--- src/rtl/board_input_conditioner_pkg.sv ---
// Shared types and board-build defaults for the board input conditioner.
package board_input_conditioner_pkg;

    typedef enum logic {
        DB_IDLE  = 1'b0,
        DB_CHECK = 1'b1
    } db_state_e;

    localparam int SW_W_DEF            = 3;
    localparam int RST_CYCLES_DEF      = 16;
    localparam int DEBOUNCE_CYCLES_DEF = 1000;
    localparam int SYNC_STAGES_DEF     = 2;

    // Width of a counter that must be able to represent 0..limit.
    function automatic int cnt_width(input int limit);
        return (limit < 1) ? 1 : $clog2(limit + 1);
    endfunction

endpackage

--- src/rtl/board_input_conditioner_sw_debounce_ch.sv ---
// One switch channel: synchroniser chain followed by a consecutive-mismatch debouncer.
module board_input_conditioner_sw_debounce_ch
    import board_input_conditioner_pkg::*;
#(
    parameter int DEBOUNCE_CYCLES = DEBOUNCE_CYCLES_DEF,
    parameter int SYNC_STAGES     = SYNC_STAGES_DEF
) (
    input  logic clk,
    input  logic rst,
    input  logic hold,
    input  logic sw_in,
    output logic sw_out,
    output logic sw_edge
);

    localparam int            CW   = cnt_width(DEBOUNCE_CYCLES);
    localparam logic [CW-1:0] LAST = CW'(DEBOUNCE_CYCLES - 1);

    logic [SYNC_STAGES-1:0] sync_q, sync_d;
    db_state_e              state_q, state_d;
    logic [CW-1:0]          cnt_q, cnt_d;
    logic                   out_q, out_d;
    logic                   edge_q, edge_d;

    logic                   synced;
    logic                   mismatch;
    logic [CW-1:0]          run;
    logic                   at_limit;

    assign synced   = sync_q[SYNC_STAGES-1];
    assign mismatch = (synced != out_q);
    assign run      = (state_q == DB_CHECK) ? cnt_q : {CW{1'b0}};
    assign at_limit = (run >= LAST);

    // State register: sync chain, debounce state, counter and registered outputs.
    always_ff @(posedge clk) begin
        if (rst) begin
            sync_q  <= {SYNC_STAGES{1'b0}};
            state_q <= DB_IDLE;
            cnt_q   <= {CW{1'b0}};
            out_q   <= 1'b0;
            edge_q  <= 1'b0;
        end else begin
            sync_q  <= sync_d;
            state_q <= state_d;
            cnt_q   <= cnt_d;
            out_q   <= out_d;
            edge_q  <= edge_d;
        end
    end

    // The synchroniser keeps running while the stretched reset holds the debouncer.
    always_comb begin
        sync_d = {sync_q[SYNC_STAGES-2:0], sw_in};
    end

    // Next-state logic: stay in CHECK only while a mismatch run is still short of the limit.
    always_comb begin
        state_d = DB_IDLE;
        if (hold) begin
            state_d = DB_IDLE;
        end else begin
            case (state_q)
                DB_IDLE: begin
                    if (mismatch && !at_limit) state_d = DB_CHECK;
                    else                       state_d = DB_IDLE;
                end
                DB_CHECK: begin
                    if (mismatch && !at_limit) state_d = DB_CHECK;
                    else                       state_d = DB_IDLE;
                end
                default: state_d = DB_IDLE;
            endcase
        end
    end

    // Output logic: count mismatches, accept the new level on the limiting edge.
    always_comb begin
        cnt_d  = {CW{1'b0}};
        out_d  = out_q;
        edge_d = 1'b0;
        if (hold) begin
            out_d = 1'b0;
        end else if (mismatch) begin
            if (at_limit) begin
                out_d  = synced;
                edge_d = 1'b1;
            end else begin
                cnt_d = run + CW'(1);
            end
        end else begin
            cnt_d = {CW{1'b0}};
        end
    end

    assign sw_out  = out_q;
    assign sw_edge = edge_q;

endmodule

--- src/rtl/board_input_conditioner.sv ---
// Board front end: stretched reset generation plus SW_W debounced switch channels.
module board_input_conditioner
    import board_input_conditioner_pkg::*;
#(
    parameter int SW_W            = SW_W_DEF,
    parameter int RST_CYCLES      = RST_CYCLES_DEF,
    parameter int DEBOUNCE_CYCLES = DEBOUNCE_CYCLES_DEF,
    parameter int SYNC_STAGES     = SYNC_STAGES_DEF
) (
    input  logic            clk,
    input  logic            rst,
    input  logic [SW_W-1:0] sw_in,
    output logic            rst_out,
    output logic            ready,
    output logic [SW_W-1:0] sw_out,
    output logic [SW_W-1:0] sw_edge
);

    localparam int             SCW  = cnt_width(RST_CYCLES);
    localparam logic [SCW-1:0] LAST = SCW'(RST_CYCLES - 1);

    logic [SCW-1:0] stretch_q, stretch_d;
    logic           rst_out_q, rst_out_d;
    logic           ready_q, ready_d;

    // Stretch register; any sampled rst restarts the full stretch.
    always_ff @(posedge clk) begin
        if (rst) begin
            stretch_q <= {SCW{1'b0}};
            rst_out_q <= 1'b1;
            ready_q   <= 1'b0;
        end else begin
            stretch_q <= stretch_d;
            rst_out_q <= rst_out_d;
            ready_q   <= ready_d;
        end
    end

    // Count edges since rst dropped; release on the RST_CYCLES-th one.
    always_comb begin
        stretch_d = {SCW{1'b0}};
        rst_out_d = rst_out_q;
        if (rst_out_q) begin
            if (stretch_q >= LAST) begin
                rst_out_d = 1'b0;
                stretch_d = {SCW{1'b0}};
            end else begin
                stretch_d = stretch_q + SCW'(1);
            end
        end else begin
            stretch_d = {SCW{1'b0}};
        end
        ready_d = ~rst_out_d;
    end

    assign rst_out = rst_out_q;
    assign ready   = ready_q;

    for (genvar i = 0; i < SW_W; i++) begin : g_ch
        board_input_conditioner_sw_debounce_ch #(
            .DEBOUNCE_CYCLES(DEBOUNCE_CYCLES),
            .SYNC_STAGES    (SYNC_STAGES)
        ) u_ch (
            .clk    (clk),
            .rst    (rst),
            .hold   (rst_out_q),
            .sw_in  (sw_in[i]),
            .sw_out (sw_out[i]),
            .sw_edge(sw_edge[i])
        );
    end

endmodule

--- config.mk ---
export PLATFORM = ihp-sg13g2
export DESIGN_NAME = board_input_conditioner
export DESIGN_NICKNAME = d
export VERILOG_FILES = /design/src/rtl/board_input_conditioner_pkg.sv /design/src/rtl/board_input_conditioner_sw_debounce_ch.sv /design/src/rtl/board_input_conditioner.sv
export SDC_FILE = /design/constraint.sdc
export NUM_CORES = 1
export LEC_CHECK = 0
export ABC_CLOCK_PERIOD_IN_PS = 1600
export BUFFER_PORTS_ARGS = -buffer_cell sg13g2_buf_1
export CORE_MARGIN = 24
export CORE_UTILIZATION = 45
export CTS_CLUSTER_DIAMETER = 40
export DETAILED_ROUTE_END_ITERATION = 10
export PLACE_DENSITY_LB_ADDON = 0.2
export RECOVER_POWER = 50
export SLEW_MARGIN = 0
export SYNTH_ARGS = -nofsm -noshare
export SYNTH_HDL_FRONTEND = slang
export SYNTH_SLANG_ARGS = --single-unit
--- constraint.sdc ---
create_clock -name clk -period 1.6 [get_ports clk]
set_input_delay 0.32 -clock clk [delete_from_list [all_inputs] [get_ports clk]]
set_output_delay 0.32 -clock clk [all_outputs]
set_load 0.02 [all_outputs]
==> results of run 1 <==
==> layer usage <==
layer	GRT usage	vias to the layer above
Metal2	0.09110	594
Metal3	0.06249	10
Metal5	0	-
Metal4	0	0
Metal1	-	836
==> through the flow <==
stage	std cells	util	instance area, um^2	setup WS (ns)	total power, W
5_1_grt	285	0.5390	4717	0.2939	0.002380
4_1_cts	285	0.5390	4717	0.4094	0.002317
3_5_place_dp	272	0.5216	4565	0.3521	0.001833
6_report	285	0.5390	4717	0.4075	0.002296
3_3_place_gp	272	0.5216	4565	0.3840	0.001832
2_1_floorplan	265	-	4560	0.5935	0.001827
==> cell families after synthesis <==
family | Yosys count | synth area share
AND/OR/NAND/NOR | 91 | 0.2057
flip-flops | 52 | 0.6081
XOR/XNOR | 29 | 0.1005
buffers and inverters | 23 | 0.04547
AO/OA/AOI/OAI | 17 | 0.03681
other | 2 | 0.003465
==> where the power goes <==
group	internal [W]	switching (W)	total (W)
clock	0.000215	0.000271	0.000486
combinational	0.0000116	0.0000281	0.0000397
sequential	0.00176	0.00000550	0.00177
==> worst max-delay path, delay by kind of cell, from the launching register on <==
family                 cells  cell delay (ns)
flip-flops                 1             0.21
AO/OA/AOI/OAI              1             0.28
buffers and inverters      1             0.19
AND/OR/NAND/NOR            3             0.40
==> flip-flops by register name, summed over array words and instances (netlist names) <==
name               count
g_ch.u_ch.sw_edge      3
g_ch.u_ch.sync_q       6
g_ch.u_ch.cnt_q       30
g_ch.u_ch.state_q      3
stretch_q              5
g_ch.u_ch.sw_out       3
rst_out                1
ready                  1
==> path summary, 6_finish.rpt <==
kind | startpoint | endpoint | slack, ns | cells past startpoint
max | g_ch[2].u_ch.cnt_q[7] | g_ch[2].u_ch.cnt_q[8] | 0.41 | 5
min | sw_in[0] | g_ch[0].u_ch.sync_q[0] | 0.23 | 2
max reg2reg | g_ch[2].u_ch.cnt_q[7] | g_ch[2].u_ch.cnt_q[8] | 0.41 | 5
min reg2reg | g_ch[1].u_ch.sync_q[0] | g_ch[1].u_ch.sync_q[1] | 0.27 | 1
==> area by class of cell <==
cell class,count,area (um^2),share of cell area
Clock buffer,9,130.6,0.02769
Clock inverter,4,21.77,0.004615
Inverter,12,65.32,0.01385
Multi-Input combinational cell,137,1437,0.3046
Sequential cell,52,2547,0.5400
Tie cell,53,384.7,0.08154
Timing Repair Buffer,18,130.6,0.02769
==> layout by cell type, fill, tap and decap left out, types with 3 or more instances in the layout <==
| master | n |
|---|---|
| nand2_1 | 11 |
| buf_4 | 9 |
| nand4_1 | 3 |
| or3_1 | 3 |
| nor2_1 | 18 |
| nor2b_1 | 8 |
| inv_1 | 16 |
| a21oi_1 | 9 |
| o21ai_1 | 8 |
| dfrbpq_1 | 52 |
| and3_1 | 7 |
| xor2_1 | 12 |
| nand3_1 | 6 |
| nor3_1 | 22 |
| and2_1 | 3 |
| and4_1 | 3 |
| tiehi | 52 |
| buf_1 | 18 |
| xnor2_1 | 17 |
==> qor.txt, run 1 <==
status: finished clean
tap cells: 0
drt total wl: 4992 um
Initial Util: 0.4786
Slew headroom: 0.8801
Slowest Stage Delay on Critical Path: 0.28 ns
initial antenna violation count: 0
TritonCTS clock tree: done
die extent in x: 144.5 um
DRC: 0
Root Buffer: buf_4
Period Utilization, post-route: 0.7453
Seq/Total Area, Yosys: 0.6081
Row Count: 24
Synth top area share: 0.6081
CP Class: flop to flop
# IOs: 13
drt pass-1 iters: 4
Syn Area/Cell: 19.58 um^2
Final Hold Slack: 0.2252 ns
maximum VDD drop: 2.682 mV
yosys warns: 1
via density per instance: 5.053
Worst-Skew Late Latency: 0.24 ns
worst min path class: input pin to flop
post-layout net count: 288
Metal4 WL: 38 um
max-fanout violation count: 0
share of layout cells above drive strength 1: 0.04211
Die H: 144.5 um
Max-Cap Viols: 0
CTS sink cnt: 52
largest net degree at the start of global routing: 9
Final min period: 1.193 ns
Final GP Congestion: 0.4771
Iter 0 DRT Violations: 65
Cell variety after synth: 25
Final Max Slew Viols: 0
P&R area growth vs syn: 12.60%
Core Region: 8753 um^2
Die Footprint: 20,880 um^2
CP Max Fanout: 6
post-DR wirelength/cell: 17.52 um
CP Capture Type: flop
vias in the first global route: 1,525
commonest cells in the netlist: 52 x dfrbpq_1, 22 x nor3_1, 18 x nor2_1, 17 x xnor2_1
Metal3 wire len: 2266 um
clk slew on worst S/H paths: 0.05 ns
RSZ-0062 raised after global routing: false
post-CTS sizing: 0
number of buffers added on ports: 12
Worst Path Required: 1.72 ns
flops & latches, synth: 52
most numerous cell in the Yosys netlist: dfrbpq_1
Worst Setup Start Kind: flop
Synth area leaders: dfrbpq_1 61%, xnor2_1 5.9%, nor3_1 4.8%
H-tree depth: 3
antenna cell count: 0
post-CTS setup buffers: 0
Metal2 Routed Length: 2687 um
Yosys top cell by area: dfrbpq_1
Main synth FF type: dfrbpq_1
gate count of the mapped netlist: 214
gr usage total: 0.03762
Leakage: 266.2 nW
total global routing overflow: 0
first-pass GRT wire length: 8683 um
HPWL Detailed: 3678 um
final hold vios: 0
antenna-violating nets left: 0
PwrDens: 486.7 nW/um^2
crit-path cells: and3_1 -> nand3_1 -> o21ai_1 -> buf_1 -> nor3_1
top routing layer in use: Metal4
Clock Skew: 0.005140 ns
CP max-delay cell: o21ai_1
Bufs on Longest Clock Path: 2
setup TNS: 0 ns
Setup-failing EPs final: 0
via count: 1,440
CTS Buf Count: 9
Fill cells: 488
Worst-Margin Slew: 0.3006 ns
Arr. time, crit path: 1.31 ns
# hold bufs at CTS: 0
Peak Freq: 838.5 MHz
Mapped Area: 4189 um^2
(Power assumes the default switching activity.)
==> inputs of run 2 (changes only) <==
--- a/config.mk
+++ b/config.mk
@@ -5,7 +5,7 @@
 export SDC_FILE = /design/constraint.sdc
 export NUM_CORES = 1
 export LEC_CHECK = 0
-export ABC_CLOCK_PERIOD_IN_PS = 1600
+export ABC_CLOCK_PERIOD_IN_PS = 1200
 export BUFFER_PORTS_ARGS = -buffer_cell sg13g2_buf_1
 export CORE_MARGIN = 24
 export CORE_UTILIZATION = 45
==> constraint.sdc (replaced) <==
create_clock -name clk -period 1.2 [get_ports clk]
set_input_delay 0.24 -clock clk [delete_from_list [all_inputs] [get_ports clk]]
set_output_delay 0.24 -clock clk [all_outputs]
set_load 0.02 [all_outputs]
==> qor.txt, run 2 (synthesis results as in run 1) <==
Reg-to-Reg End: g_ch[0].u_ch.cnt_q[7]
H-tree depth: 3
vias in the first global route: 1,475
drt total wl: 5161 um
HP Start: sw_in[1]
gr usage total: 0.03537
HPWL Detailed: 3868 um
PwrDens: 642.2 nW/um^2
WHS Path Cells: 2
via density per instance: 4.928
reg2reg path depth: 5
fin util: 0.5442
share of layout cells above drive strength 1: 0.04467
Final Max Slew Viols: 0
CP max-delay cell: dfrbpq_1
antenna cell count: 0
tap cells: 0
Clock Skew: 0.007851 ns
Die H: 144.5 um
post-CTS sizing: 0
Final GP Congestion: 0.4777
WHS Endpoint: g_ch[1].u_ch.sync_q[0]
CP Max Fanout: 5
CTS sink cnt: 52
Worst-Margin Slew: 0.2227 ns
Initial Util: 0.4786
Root Buffer: buf_4
maximum VDD drop: 4.170 mV
via count: 1,434
P&R area growth vs syn: 13.69%
Worst-Skew Late Latency: 0.23 ns
Worst Path Required: 1.30 ns
total global routing overflow: 0
reg-to-reg startpoint: g_ch[0].u_ch.cnt_q[0]
crit-path cells: and3_1 -> nor3_2 -> o21ai_1 -> buf_1 -> nor3_1
most frequent cells in the layout: 52 x dfrbpq_1, 52 x tiehi, 23 x buf_1, 22 x nor3_1, 18 x nor2_1
largest net degree at the start of global routing: 9
Row Count: 24
post-CTS setup buffers: 0
CTS Buf Count: 9
number of buffers added on ports: 12
initial antenna violation count: 0
setup TNS: 0 ns
Bufs on Longest Clock Path: 2
first-pass GRT wire length: 8308 um
Final min period: 1.032 ns
placed insts: 278
Setup-failing EPs final: 0
# IOs: 13
final hold vios: 0
Cell Area, Placed: 4610 um^2
RSZ-0062 raised after global routing: false
post-place setup slack: 0.1036 ns
Top reg by flops: g_ch.u_ch.cnt_q
Max-Cap Viols: 0
CP top delay family: simple AND/OR/NAND/NOR gates
CP Capture Type: flop
status: finished clean
drt pass-1 iters: 4
Period Utilization, post-route: 0.8602
Slowest Stage Delay on Critical Path: 0.23 ns
largest registers: g_ch.u_ch.cnt_q (30), g_ch.u_ch.sync_q (6), stretch_q (5)
CP Class: flop to flop
Leakage: 265.7 nW
Core Region: 8753 um^2
post-route cell area: 4763 um^2
worst min path class: input pin to flop
Arr. time, crit path: 1.13 ns
Die Footprint: 20,880 um^2
post-layout net count: 294
Final WS setup: 0.1677 ns
WP buf/inv: 1
TritonCTS clock tree: done
Final Non-Filler Cells: 291
r2r setup slk: 0.17 ns
Iter 0 DRT Violations: 59
die extent in x: 144.5 um
Peak Freq: 968.8 MHz
post-DR wirelength/cell: 17.74 um
max-fanout violation count: 0
antenna-violating nets left: 0
max reg flops: 30
Worst Setup Start Kind: flop
clk slew on worst S/H paths: 0.05 ns
Slew headroom: 0.9112
# hold bufs at CTS: 0
DRC: 0
-- run 2: cell types whose count changed in the layout (fill, tap and decap cells not counted), sizes merged --
cell / before / now
buf: 27 / 33
-- run 2: per-layer routing --
layer | vias to the layer above | wire length, um | track usage
Metal1 | 846 | - | -
Metal2 | 576 | 2801 | 0.08443
Metal3 | 12 | 2300 | 0.05968
Metal4 | 0 | 59 | 0
Metal5 | - | 0 | 0
-- run 2: final cells by class --
type,instances,area [um^2]
sequential,52,2547
clock buffer,9,130.6
fill,474,3990
multi-input combinational,137,1437
inverter,12,65.32
timing repair buffer,24,176.0
tie,53,384.7
clock inverter,4,21.77
-- run 2: metrics by stage --
stage / total power [W] / hold slack, ns
floorplan: 0.002436 / 0.2448
global placement: 0.002444 / 0.2494
detailed placement: 0.002445 / 0.2515
CTS: 0.003086 / 0.1352
global route: 0.003153 / 0.1284
finish: 0.003059 / 0.1486
-- run 2: power breakdown --
group	switching, W	internal (W)	total (W)
combinational	0.0000381	0.0000162	0.0000543
clock	0.000358	0.000286	0.000644
sequential	0.00000723	0.00235	0.00236
-- run 2: worst max-delay path by stage --
stage / depth (start not counted) / end / from
2_1_floorplan: 7 / g_ch[2].u_ch.cnt_q[8] / rst
6_report: 5 / g_ch[0].u_ch.cnt_q[7] / g_ch[0].u_ch.cnt_q[0]
5_1_grt: 5 / g_ch[0].u_ch.cnt_q[3] / g_ch[0].u_ch.state_q
4_1_cts: 5 / g_ch[0].u_ch.cnt_q[3] / g_ch[0].u_ch.state_q
3_3_place_gp: 6 / g_ch[0].u_ch.cnt_q[4] / rst
3_5_place_dp: 6 / g_ch[0].u_ch.cnt_q[3] / rst
-- run 2: worst register-to-register path, stage by stage, from the launching register on --
cell      delay [ns]
dfrbpq_1        0.23
and3_1          0.13
nor3_2          0.14
o21ai_1         0.18
buf_1           0.13
nor3_1          0.10
==> inputs of run 3 (changes only) <==
--- a/config.mk
+++ b/config.mk
@@ -5,6 +5,7 @@
 export SDC_FILE = /design/constraint.sdc
 export NUM_CORES = 1
 export LEC_CHECK = 0
+export ABC_AREA = 1
 export ABC_CLOCK_PERIOD_IN_PS = 1200
 export BUFFER_PORTS_ARGS = -buffer_cell sg13g2_buf_1
 export CORE_MARGIN = 24
==> qor.txt, run 3 <==
Final Non-Filler Cells: 328
switching pwr: 0.0004066 W
P&R area growth vs syn: 14.60%
CP Class: flop to flop
max-fanout violation count: 0
Seq/Total Area, Yosys: 0.6013
WHS Endpoint: g_ch[2].u_ch.sync_q[0]
WHS Path Cells: 2
post-DR wirelength/cell: 15.70 um
gr usage total: 0.03673
GR Util Metal2: 0.09726
antenna-violating nets left: 0
Top Usage Layer GRT: Metal2
Final Max Slew Viols: 0
share of layout cells above drive strength 1: 0.08537
Metal3 usage: 0.05473
Logic pwr share: 0.017
Slew headroom: 0.9179
# hold bufs at CTS: 0
CTS Buf Count: 9
CP Capture Type: flop
Synth top area share: 0.6013
HP Start: sw_in[2]
commonest cells in the netlist: 52 x dfrbpq_1, 39 x nand2_1, 30 x inv_1, 26 x nor2_1, 22 x nor3_1
number of buffers added on ports: 12
Worst-Margin Slew: 0.2058 ns
Int Power: 0.002654 W
first-pass GRT wire length: 8762 um
Die H: 145.0 um
Worst Path Required: 1.32 ns
clk slew on worst S/H paths: 0.05 ns
Worst Setup Start Kind: flop
sw frac: 0.1328
Reg power frac: 0.771
Row Count: 25
largest net degree at the start of global routing: 9
Final min period: 1.053 ns
DRC: 0
placed insts: 311
fin util: 0.5299
Bufs on Longest Clock Path: 2
via count: 1,590
post-place setup slack: 0.07832 ns
antenna cell count: 0
CP Max Fanout: 4
Synth area leaders: dfrbpq_1 60%, nand2_1 6.7%, nor3_1 4.7%
Setup-failing EPs final: 0
most numerous cell in the Yosys netlist: dfrbpq_1
Cell variety after synth: 29
Peak Freq: 949.8 MHz
Reg-to-Reg End: g_ch[1].u_ch.cnt_q[9]
maximum VDD drop: 3.074 mV
tap cells: 0
Max-Cap Viols: 0
Top reg by flops: g_ch.u_ch.cnt_q
r2r setup slk: 0.15 ns
Clock power frac: 0.212
Final WS setup: 0.1471 ns
max reg flops: 30
via density per instance: 4.848
setup TNS: 0 ns
Yosys top cell by area: dfrbpq_1
RSZ-0062 raised after global routing: false
TritonCTS clock tree: done
Iter 0 DRT Violations: 104
most frequent cells in the layout: 52 x tiehi, 51 x dfrbpq_1, 39 x nand2_1, 34 x inv_1, 26 x nor2_1
status: finished clean
Syn Area/Cell: 17.08 um^2
Metal4 usage: 0
drt total wl: 5151 um
Clock Skew: 0.004340 ns
H-tree depth: 3
initial antenna violation count: 0
post-layout net count: 331
drt pass-1 iters: 4
largest registers: g_ch.u_ch.cnt_q (30), g_ch.u_ch.sync_q (6), stretch_q (5)
die extent in x: 145.0 um
Core Region: 9163 um^2
# IOs: 13
Final GP Congestion: 0.4801
gate count of the mapped netlist: 248
vias in the first global route: 1,639
most common cell after layout, fill and taps aside: tiehi
CTS sink cnt: 52
flops & latches, synth: 52
Period Utilization, post-route: 0.8774
Main synth FF type: dfrbpq_1
total global routing overflow: 0
final hold vios: 0
Root Buffer: buf_4
Initial Util: 0.4624
PwrDens: 630.4 nW/um^2
Arr. time, crit path: 1.17 ns
Worst-Skew Late Latency: 0.24 ns
Die Footprint: 21,030 um^2
Leakage: 278.8 nW
worst min path class: input pin to flop
Fill cells: 543
reg2reg path depth: 6
yosys warns: 1
reg-to-reg startpoint: g_ch[1].u_ch.cnt_q[0]
HPWL Detailed: 3937 um
Mapped Area: 4237 um^2
==> run 3: cell types whose count changed after synthesis, sizes merged, moves of 5 or more <==
cell,previous run,this run
xnor2,17,4
o21ai,8,2
a21oi,9,17
nor2,18,30
nand2,11,40
xor2,12,4
inv,12,33
and3,7,2
==> run 3: kinds of logic after synthesis <==
| group | synth area share |
|---|---|
| xor+xnor | 0.02741 |
| simple gates | 0.2424 |
| compound gates | 0.05393 |
| other cells | 0.003426 |
| buf+inv | 0.07152 |
| flops | 0.6013 |
==> run 3: timing repair <==
action | CTS | global route
setup buffers | 0 | 4
endpoints found under the hold margin | 0 | 0
endpoints found under the setup margin | 0 | 8
gates resized for setup | 0 | 3
==> run 3: critical path: stages (launching register included) <==
cell and delay, ns:
dfrbpq_1 0.22, nand2_1 0.07, nor2_2 0.10, nand3_1 0.18, nor3_2 0.15, nand3_1 0.13, a21oi_1 0.08
==> run 3: layer usage <==
metal	part of all wire	wire, um
Metal3	0.42	2147
Metal2	0.57	2934
Metal4	0.013	68
Metal5	0	0
==> run 3: worst max-delay path by stage <==
stage	startpoint	end	slack [ns]
2_1_floorplan	g_ch[2].u_ch.state_q	g_ch[2].u_ch.cnt_q[8]	0.19
3_3_place_gp	g_ch[2].u_ch.state_q	g_ch[2].u_ch.cnt_q[8]	0.09
4_1_cts	g_ch[2].u_ch.state_q	g_ch[2].u_ch.cnt_q[8]	0.07
3_5_place_dp	g_ch[2].u_ch.state_q	g_ch[2].u_ch.cnt_q[8]	0.08
6_report	g_ch[1].u_ch.cnt_q[0]	g_ch[1].u_ch.cnt_q[9]	0.15
5_1_grt	g_ch[0].u_ch.state_q	g_ch[0].u_ch.cnt_q[7]	0.04
==> run 3: metrics by stage <==
step	power [W]	instance area (um^2)	hold slack, ns
3_3_place_gp	0.002441	4652	0.2487
6_report	0.003061	4855	0.1471
4_1_cts	0.003089	4805	0.1362
2_1_floorplan	0.002429	4607	0.2432
3_5_place_dp	0.002442	4652	0.2530
5_1_grt	0.003166	4855	0.1245
==> run 3: layout make-up <==
cell class / count / area (um^2) / share of cell area
clock buffer: 9 / 130.6 / 0.02691
tie: 53 / 384.7 / 0.07922
sequential: 52 / 2549 / 0.5250
multi-input combinational: 152 / 1383 / 0.2848
inverter: 33 / 196.0 / 0.04036
clock inverter: 4 / 21.77 / 0.004484
timing repair buffer: 25 / 190.5 / 0.03924
==> run 3: power by group through the flow <==
stage / Combinational, W / Clock, W / Sequential, W
after detailed placement: 0.0000494 / 0 / 0.00239
after global routing: 0.0000610 / 0.000749 / 0.00236
after global placement: 0.0000490 / 0 / 0.00239
after CTS: 0.0000495 / 0.000682 / 0.00236
after floorplan: 0.0000364 / 0 / 0.00239
final: 0.0000510 / 0.000650 / 0.00236
